===== src/rtl/bank_row_sequencer.sv =====
// Per-bank command sequencer: maps device rows onto BRAM row slots and
// drives the Bank beat by beat, enforcing tRCD/tRP spacing.
module bank_row_sequencer #(
    parameter int ROWWIDTH = 16,
    parameter int COLWIDTH = 10,
    parameter int CHWIDTH  = 5,
    parameter int BLWIDTH  = 3,
    parameter int TRCD     = 4,
    parameter int TRP      = 4
) (
    input  logic                clk,
    input  logic                rst,
    input  logic [2:0]          cmd,
    input  logic [ROWWIDTH-1:0] row_addr,
    input  logic [COLWIDTH-1:0] col_addr,
    output logic                bank_rd_o_wr,
    output logic [CHWIDTH-1:0]  bank_row,
    output logic [COLWIDTH-1:0] bank_column,
    output logic                beat_valid,
    output logic                busy,
    output logic                row_open,
    output logic                cmd_err,
    output logic                evict
);

    localparam int CHROWS = 1 << CHWIDTH;
    localparam int BL     = 1 << BLWIDTH;

    typedef enum logic [2:0] {
        IDLE, ACTIVATING, ACTIVE, BURST, PRECHARGING
    } state_t;

    state_t state, state_n;

    logic [3:0]          cnt;
    logic [BLWIDTH-1:0]  beat;
    logic [CHROWS-1:0]   valid;
    logic [ROWWIDTH-1:0] tag [CHROWS];
    logic [CHWIDTH-1:0]  rr;
    logic [CHWIDTH-1:0]  hit_idx;
    logic [CHWIDTH-1:0]  free_idx;
    logic                hit;
    logic                has_free;
    logic                is_act;
    logic                is_rw;
    logic                is_pre;
    logic                err;

    assign is_act = (cmd == 3'd1);
    assign is_rw  = (cmd == 3'd2) || (cmd == 3'd3);
    assign is_pre = (cmd == 3'd4);

    // Scanning downward leaves the lowest-index free slot in free_idx.
    always_comb begin
        hit      = 1'b0;
        hit_idx  = '0;
        has_free = 1'b0;
        free_idx = '0;
        for (int i = CHROWS - 1; i >= 0; i--) begin
            if (valid[i] && tag[i] == row_addr) begin
                hit     = 1'b1;
                hit_idx = CHWIDTH'(i);
            end
            if (!valid[i]) begin
                has_free = 1'b1;
                free_idx = CHWIDTH'(i);
            end
        end
    end

    always_comb begin
        state_n = state;
        err     = 1'b0;
        unique case (state)
            IDLE: begin
                if (is_act)
                    state_n = (TRCD == 1) ? ACTIVE : ACTIVATING;
                else if (is_rw)
                    err = 1'b1;
            end
            ACTIVATING: begin
                err = is_act || is_rw || is_pre;
                if (cnt == 4'd1)
                    state_n = ACTIVE;
            end
            ACTIVE: begin
                if (is_rw)
                    state_n = BURST;
                else if (is_pre)
                    state_n = (TRP == 1) ? IDLE : PRECHARGING;
                else if (is_act)
                    err = 1'b1;
            end
            BURST: begin
                err = is_act || is_rw || is_pre;
                if (beat == BLWIDTH'(BL - 1))
                    state_n = ACTIVE;
            end
            PRECHARGING: begin
                err = is_act || is_rw || is_pre;
                if (cnt == 4'd1)
                    state_n = IDLE;
            end
            default: state_n = IDLE;
        endcase
    end

    always_ff @(posedge clk) begin
        if (rst) begin
            state        <= IDLE;
            valid        <= '0;
            rr           <= '0;
            cnt          <= '0;
            beat         <= '0;
            bank_rd_o_wr <= 1'b0;
            bank_row     <= '0;
            bank_column  <= '0;
            beat_valid   <= 1'b0;
            busy         <= 1'b0;
            row_open     <= 1'b0;
            cmd_err      <= 1'b0;
            evict        <= 1'b0;
        end else begin
            state    <= state_n;
            cmd_err  <= err;
            evict    <= 1'b0;
            busy     <= !(state_n == IDLE || state_n == ACTIVE);
            row_open <= (state_n == ACTIVATING) || (state_n == ACTIVE)
                        || (state_n == BURST);
            unique case (state)
                IDLE: begin
                    if (is_act) begin
                        cnt <= 4'(TRCD - 1);
                        if (hit) begin
                            bank_row <= hit_idx;
                        end else if (has_free) begin
                            bank_row        <= free_idx;
                            valid[free_idx] <= 1'b1;
                            tag[free_idx]   <= row_addr;
                        end else begin
                            bank_row <= rr;
                            tag[rr]  <= row_addr;
                            rr       <= rr + CHWIDTH'(1);
                            evict    <= 1'b1;
                        end
                    end
                end
                ACTIVATING, PRECHARGING: cnt <= cnt - 4'd1;
                ACTIVE: begin
                    if (is_rw) begin
                        beat         <= '0;
                        beat_valid   <= 1'b1;
                        bank_rd_o_wr <= (cmd == 3'd3);
                        bank_column  <= col_addr;
                    end else if (is_pre) begin
                        cnt <= 4'(TRP - 1);
                    end
                end
                BURST: begin
                    if (beat == BLWIDTH'(BL - 1)) begin
                        beat_valid   <= 1'b0;
                        bank_rd_o_wr <= 1'b0;
                    end else begin
                        // Wrap within the BL-aligned block.
                        beat <= beat + BLWIDTH'(1);
                        bank_column[BLWIDTH-1:0] <=
                            bank_column[BLWIDTH-1:0] + BLWIDTH'(1);
                    end
                end
                default: ;
            endcase
        end
    end

endmodule

===== config.mk =====
export PLATFORM = ihp-sg13g2
export DESIGN_NAME = bank_row_sequencer
export DESIGN_NICKNAME = d
export VERILOG_FILES = /design/src/rtl/bank_row_sequencer.sv
export SDC_FILE = /design/constraint.sdc
export NUM_CORES = 1
export LEC_CHECK = 0
export ABC_AREA = 1
export ABC_CLOCK_PERIOD_IN_PS = 2450
export BUFFER_PORTS_ARGS = -buffer_cell sg13g2_buf_4
export CAP_MARGIN = 20
export CORE_UTILIZATION = 50
export CTS_CLUSTER_SIZE = 8
export DETAILED_ROUTE_END_ITERATION = 10
export PLACE_DENSITY_LB_ADDON = 0.25
export SYNTH_ARGS = -nofsm -noshare
export SYNTH_HDL_FRONTEND = slang
export SYNTH_SLANG_ARGS = --single-unit

===== constraint.sdc =====
create_clock -name clk -period 2.45 [get_ports clk]
set_input_delay 0 -clock clk [delete_from_list [all_inputs] [get_ports clk]]
set_output_delay 0 -clock clk [all_outputs]
set_load 0.02 [all_outputs]

==> summary.txt, run 1 <==
Outcome
  – Run status: complete, but fails checks
  – Failing checks: max-fanout violations, negative setup slack

Pwr
  – Share of total power in the clock network: 0.382
  – Reg power frac: 0.547
  – Pwr Density: roughly 280 nW/um^2
  – Net Sw Frac: 0.1728
  – Switch Pwr: 0.003953 W
  – Worst VDD drop: a little under 30000 uV
  – LEAKAGE: ~3000 nW
  – Gate power share: 0.071
  – Int Pwr: around 0.019 W

Logic synthesis
  – Primary FF master, synth: dfrbpq_1
  – Syn avg cell area: roughly 16 sq um
  – Synth Warn #: 1
  – Seq/Total Area, Yosys: 0.4728
  – Number of synthesized register bits: between 500 and 600
  – Post-Syn Instances: approximately 3800
  – Synthesized area: around 60000 sq um
  – Synth cell types: 39

GRT
  – Vias in the first global route: a little under 30000
  – Overall Global Routing Usage: 0.1271
  – Total global routing overflow: 0
  – Initial antenna violation count: 0
  – Largest net degree at the start of global routing: 17
  – First-pass GRT wire length: 215100 um

Floorplanning
  – Initial Util: 0.5049
  – Die area: approximately 150000 sq um
  – Core ar.: 119000 sq um
  – Std-Cell Rows: between 90 and 100
  – Tap cells: 0
  – Die Y: ~380 um
  – Ports: 52
  – Die Width: between 300 and 400 um

STA
  – Fin Hold WS: ~25 ps
  – Setup ws final: -383.7 ps
  – Max-fanout violation count: 1
  – Slew Limit Fails: 0
  – Max Fclk: 352.9 MHz
  – Clock period minus worst slack: 2834 ps
  – Period utilisation layout: 1.157
  – Worst slew pin tran: around 340 ps
  – Worst Skew: between 10 and 15 ps
  – Setup Viol. Count Final: just over 500
  – Final hold violation count: 0
  – RSZ-0062 raised after global routing: yes
  – Slew HR: 0.8632

CTS
  – Clock Sinks: 580
  – Max Root-Sink Buffers: 3
  – CTS tree: built
  – H-Tree Depth: 4
  – Num CTS Buffers: 90
  – Clock transition at path regs: around 20 ps
  – Root buf cell: buf_16
  – Clock Latency Late Sink: 340 ps

Cells and area
  – Share of layout cells above drive strength 1: 0.2084
  – Final instance area: between 80000 and 90000 sq um
  – Commonest non-fill, non-tap cell in the layout: buf_1
  – Nets@finish: 5509
  – Fillers: around 5400
  – Area of the multi-input gates: about 24000 sq um
  – FF/Latch Area: 28430 sq um
  – Commonest cells after routing, fill and taps aside: buf_1, o21ai_1, tiehi
  – Diode count: 0
  – Synth-to-Final Area Change: 37.60%

Routing
  – Via-per-instance ratio: 5.658
  – DRC violations left: 0
  – DRT Pass-1 Iters: 5
  – Detailed Route Iter0 Violations: 2071
  – Post-DRT Antenna Nets: 0
  – Total Routed Length: between 150000 and 200000 um
  – WL/cell: between 20 and 30 um
  – DR vias: just over 30000

Worst hold path
  – Min-delay worst type: input pin to flop

Worst setup path
  – Worst setup EP type: flop
  – Largest stage delay, worst path: 230 ps
  – CP required: about 2700 ps
  – CP max FO: 8
  – Critical path's slowest cell: nor4_1
  – Startpoint Class: flop
  – Critical path type: flop to flop
  – Worst path arrival time: slightly above 3000 ps

Placement
  – Port bufs: 51
  – Dpl hpwl: about 110000 um
  – Placement-stage cell area: roughly 71000 sq um
  – RePlAce Congestion: roughly 0.49

Run
  – Max_cap viols: 0
[worst max-delay path, delay by kind of cell (launching register included)]
family                 cells  cell delay, ps
AO/OA/AOI/OAI              1              70
AND/OR/NAND/NOR           16            1570
buffers and inverters     10             880
flip-flops                 1             170
[metal layers]
metal,up-vias,wire length (um),global-route usage
Metal1,15650,-,-
Metal2,14170,76750,0.3077
Metal3,1193,63960,0.2032
Metal4,10,9369,0.007572
Metal5,-,115,0
[final timing paths]
kind | start | to | slack, ps | cells after the start
max | tag[7][3] | tag[0][1] | -380 | 27
min | row_addr[7] | tag[1][7] | 20 | 4
max reg2reg | tag[7][3] | tag[0][1] | -380 | 27
min reg2reg | beat[1] | beat[1] | 290 | 2
[power groups by stage]
stage	sequential, W	clock (W)	combinational (W)
after floorplan	0.0126	0	0.000852
final	0.0125	0.00875	0.00162
after detailed placement	0.0126	0	0.00142
after CTS	0.0125	0.00878	0.00153
after global placement	0.0126	0	0.00141
after global routing	0.0125	0.00913	0.00174
[stage by stage]
stage | setup WS [ps] | total power (W) | utilization | TNS, ps | cells
2_1_floorplan | 261.9 | 0.01344 | - | 0 | 4396
3_3_place_gp | -427.8 | 0.01400 | 0.5991 | -145530 | 5190
3_5_place_dp | -503.5 | 0.01402 | 0.5992 | -158510 | 5191
4_1_cts | -286.9 | 0.02281 | 0.6590 | -97830 | 5421
5_1_grt | -545.1 | 0.02338 | 0.6947 | -212650 | 5484
6_report | -383.7 | 0.02288 | 0.6947 | -130630 | 5484
[sequential cells by signal, summed over array words and instances, names as in the netlist]
register      cells
tag             512
bank_rd_o_wr      1
rr                5
evict             1
state             3
valid            32
bank_column      10
bank_row          5
cmd_err           1
busy              1
beat              3
beat_valid        1
row_open          1
cnt               4
[synthesized netlist by cell type, types with 76 or more instances]
library cell,n,area [sq um]
nand2_1,811,5886
nand4_1,84,914.5
nand2_2,76,827.4
xor2_1,116,1684
buf_4,99,1437
nor2_1,234,1698
inv_1,395,2150
a21oi_1,85,771.1
a22oi_1,99,1074
o21ai_1,609,5525
dfrbpq_1,580,28410
buf_8,131,3090
[kinds of logic (layout without fill, tap and decap cells)]
| kind of cell | Yosys count | count (layout) | synth area share |
|---|---|---|---|
| other | 1 | 580 | 0.0001208 |
| buffers and inverters | 722 | 1810 | 0.1490 |
| AO/OA/AOI/OAI | 812 | 812 | 0.1272 |
| XOR/XNOR | 135 | 135 | 0.03260 |
| AND/OR/NAND/NOR | 1567 | 1567 | 0.2184 |
| flip-flops | 580 | 580 | 0.4728 |
[cell type report]
cell class | count | area share
clock buffers | 97 | 0.05320
clock inverters | 1 | 0.0001316
inverters | 414 | 0.02977
multi-input cells | 2514 | 0.2893
flip-flops and latches | 580 | 0.3437
tie cells | 580 | 0.05090
repair buffers | 1298 | 0.2329
[repair_timing]
item / 4_1_cts / 5_1_grt
endpoints found under the setup margin: 513 / 545
pin swaps: 16 / 61
setup buffers: 51 / 74
resized for setup: 127 / 506
hold buffers: 82 / 4
hold endpoints to repair: 108 / 3
No activity file was read; power rests on OpenSTA's default activity.
==> inputs of run 2 (changes only) <==
--- a/config.mk
+++ b/config.mk
@@ -5,7 +5,6 @@
 export SDC_FILE = /design/constraint.sdc
 export NUM_CORES = 1
 export LEC_CHECK = 0
-export ABC_AREA = 1
 export ABC_CLOCK_PERIOD_IN_PS = 2450
 export BUFFER_PORTS_ARGS = -buffer_cell sg13g2_buf_4
 export CAP_MARGIN = 20
==> run 2 against run 1 <==
Against the previous run:
- critical endpoint is now tag[12][12]
- global-route usage is 2.8 points lower
- largest power group unchanged
- area after synthesis fell by 5.3%
- non-clock buffer count is 713 lower
- die area decreased by 4.8%
- the flow still finishes with violations (max-fanout violations, negative setup slack)
- sequential share of layout area grew 7.1 points
==> summary.txt, run 2 <==
GRT
  – Overall Global Routing Usage: 0.09914 (was 0.1271)
  – Vias in the first global route: 22210 (was 29400)
  – First-pass GRT wire length: 160000 um (was 215100 um)
  – Largest net degree at the start of global routing: 17 (unchanged)
  – Total global routing overflow: 0 (unchanged)
  – Initial antenna violation count: 0 (unchanged)

Cells and area
  – Synth-to-Final Area Change: 20.21% (was 37.60%)
  – Flip-flop count of the largest register after layout: 512 (unchanged)
  – Biggest regs: tag (512), valid (32), bank_column (10) (unchanged)
  – Largest reg by FF count: tag (unchanged)
  – Nets@finish: 3594 (was 5509)
  – Commonest cells after routing, fill and taps aside: dfrbpq_1, tiehi, mux2_1 (was buf_1, o21ai_1, tiehi)
  – Finished Core Util: 0.6106 (was 0.6947)
  – Share of layout cells above drive strength 1: 0.1258 (was 0.2084)
  – Diode count: 0 (unchanged)
  – Fillers: 5392 (was 5423)

Floorplanning
  – Initial Util: 0.5079 (was 0.5049)
  – Std-Cell Rows: 88 (was 91)
  – Tap cells: 0 (unchanged)
  – Ports: 52 (unchanged)
  – Die area: 138700 sq um (was 145700 sq um)
  – Die Width: 372.4 um (was 381.7 um)
  – Core ar.: 112100 sq um (was 119000 sq um)
  – Die Y: 372.4 um (was 381.7 um)

Logic synthesis
  – Syn avg cell area: 22.00 sq um (was 15.75 sq um)
  – Synth area leaders: dfrbpq_1, mux2_1, xnor2_1 (was dfrbpq_1, nand2_1, o21ai_1)
  – Share of the synthesized area in the top cell type: 0.4991 (was 0.4728)
  – Synthesized area: 56930 sq um (was 60110 sq um)
  – Most numerous cell in the Yosys netlist: dfrbpq_1 (was nand2_1)
  – Synth cell types: 35 (was 39)
  – Post-Syn Instances: 2588 (was 3817)
  – Simple-gate share of the synthesized area: 0.08908 (was 0.2184)
  – Synth Warn #: 1 (unchanged)
  – Seq/Total Area, Yosys: 0.4991 (was 0.4728)
  – Number of synthesized register bits: 580 (unchanged)
  – Post-synth top cells: dfrbpq_1, mux2_1, xnor2_1 (was nand2_1, o21ai_1, dfrbpq_1)
  – Largest family of logic cells by synthesized area: multiplexers (was simple AND/OR/NAND/NOR gates)
  – Post-synthesis mux area share: 0.1632 (was 0)
  – Primary FF master, synth: dfrbpq_1 (unchanged)
  – Xor-xnor portion of the synthesized cell area: 0.1321 (was 0.03260)
  – Compound-Gate Fraction of Synth Area: 0.02592 (was 0.1272)
  – Synth area leader: dfrbpq_1 (unchanged)

Pwr
  – LEAKAGE: 3246 nW (was 3008 nW)
  – Overall power: 0.02281 W (was 0.02288 W)
  – Pwr Density: 333.3 nW/um^2 (was 276.6 nW/um^2)
  – Worst VDD drop: 26940 uV (was 28860 uV)

CTS
  – H-Tree Depth: 4 (unchanged)
  – CTS tree: built (unchanged)
  – Clock transition at path regs: 20 ps (about the same)
  – Max Root-Sink Buffers: 3 (unchanged)
  – Num CTS Buffers: 90 (unchanged)
  – Clock Sinks: 580 (unchanged)
  – Root buf cell: buf_16 (unchanged)
  – Clock Latency Late Sink: 340 ps (about the same)

STA
  – Slew Limit Fails: 0 (unchanged)
  – Period utilisation layout: 1.030 (was 1.157)
  – Max-fanout violation count: 1 (unchanged)
  – Clock period minus worst slack: 2524 ps (was 2834 ps)
  – Setup ws final: -73.98 ps (was -383.7 ps)
  – Slew HR: 0.8446 (was 0.8632)
  – Worst Skew: 10.72 ps (was 11.99 ps)
  – Max Fclk: 396.2 MHz (was 352.9 MHz)
  – Worst slew pin tran: 389.7 ps (was 343.0 ps)
  – Setup Viol. Count Final: 178 (was 515)
  – Final hold violation count: 0 (unchanged)

Worst hold path
  – Min-delay worst type: input pin to flop (unchanged)

Placement
  – Port bufs: 51 (unchanged)
  – Dpl hpwl: 78430 um (was 108800 um)
  – RePlAce Congestion: 0.5111 (was 0.4910)
  – Place WS: -111.6 ps (was -503.5 ps)

Worst setup path
  – Most used cell, CP: buf_4
  – Worst setup EP type: flop (unchanged)
  – Reg2reg end: tag[12][12] (was tag[0][1])
  – Setup crit end: tag[12][12] (was tag[0][1])
  – Reg2Reg Depth: 14 (was 27)
  – CP max FO: 8 (unchanged)
  – Critical path type: input pin to flop (was flop to flop)
  – CP required: 2670 ps (about the same)
  – Crit path from: row_addr[2] (was tag[7][3])
  – Critical path's slowest cell: dlygate4sd3_1 (was nor4_1)
  – Worst path arrival time: 2750 ps (was 3050 ps)
  – Largest stage delay, worst path: 460 ps (was 230 ps)
  – Origin of the critical flop-to-flop path: tag[27][8] (was tag[7][3])
  – Crit path cell chain: buf_4 > dlygate4sd3_1 > buf_4 > xnor2_1 > nand4_1 > nor3_2 > buf_1 > a22oi_1 > buf_2 > and4_1 > nand4_1 > buf_1 > buf_4 > buf_2 > nor3_2 > nand3_1 > buf_4 > buf_8 > mux2_1
  – Startpoint Class: input pin (was flop)
  – Reg2reg setup slack: 90 ps (was -380 ps)

Routing
  – DRT Pass-1 Iters: 5 (unchanged)
  – DR vias: 20430 (was 31030)
  – Via-per-instance ratio: 5.725 (was 5.658)
  – Detailed Route Iter0 Violations: 875 (was 2071)
  – Post-DRT Antenna Nets: 0 (unchanged)
  – DRC violations left: 0 (unchanged)
  – WL/cell: 29.56 um (was 27.39 um)
  – Total Routed Length: 105500 um (was 150200 um)

Outcome
  – Failing checks: max-fanout violations, negative setup slack (unchanged)
  – Run status: complete, but fails checks (unchanged)

Run
  – Max_cap viols: 0 (unchanged)
[run 2: worst min-delay path by stage]
stage | depth (start not counted) | endpoint | slack (ps) | startpoint
2_1_floorplan | 2 | bank_column[3] | 110 | col_addr[3]
3_3_place_gp | 3 | bank_column[3] | 170 | col_addr[3]
3_5_place_dp | 3 | bank_column[9] | 170 | col_addr[9]
4_1_cts | 3 | tag[11][11] | 1 | row_addr[11]
5_1_grt | 3 | tag[7][5] | 20 | row_addr[5]
6_report | 3 | tag[11][1] | 50 | row_addr[1]
[run 2: logic make-up (layout without fill, tap and decap cells)]
kind of cell,count (synthesis),count (layout)
other cells,1,580
buf+inv,308,710
xor+xnor,518,518
mux,512,512
simple gates,519,519
flops,580,580
compound gates,150,150
[run 2: layer usage]
metal | GRT usage | up-vias | wire length (um)
Metal1 | - | 10710 | -
Metal2 | 0.2337 | 9338 | 55180
Metal3 | 0.1658 | 364 | 47780
Metal4 | 0.002634 | 20 | 2374
Metal5 | 0.0002226 | - | 178
[run 2: through the flow]
step | TNS [ps] | cells | hold slack (ps) | area (sq um)
floorplan | 0 | 3167 | 105.8 | 61130
finish | -3800 | 3569 | 53.04 | 68440
global placement | -10910 | 3396 | 171.4 | 62740
CTS | 0 | 3565 | 0.9564 | 68310
detailed placement | -15740 | 3396 | 174.9 | 62740
global route | -18740 | 3569 | 24.11 | 68440
[run 2: critical path, delay by kind of cell]
family | cells | cell delay (ps)
buffers and inverters | 10 | 1540
and+or+nand+nor | 6 | 850
muxes | 1 | 140
xor gates and xnor gates | 1 | 100
AOI/OAI and AO/OA | 1 | 90
[run 2: what timing repair did]
action	CTS	global route
setup buffers	0	5
gates resized for setup	0	14
hold endpoints to repair	122	0
hold buffers	71	0
setup endpoints to repair	0	407
[run 2: power breakdown]
group / switching [W] / total [W] / internal, W
registers: 0.0000523 / 0.0130 / 0.0130
clock network: 0.00292 / 0.00867 / 0.00575
logic: 0.000600 / 0.00110 / 0.000503
[run 2: area by class of cell]
cell class | count | area, sq um | area share
Inverter | 27 | 147.0 | 0.002147
Timing Repair Buffer | 585 | 7824 | 0.1143
Clock inverter | 1 | 10.89 | 0.0001591
Sequential cell | 580 | 28410 | 0.4152
Clock buffer | 97 | 4400 | 0.06429
Tie cell | 580 | 4209 | 0.06151
Multi-Input combinational cell | 1699 | 23430 | 0.3424
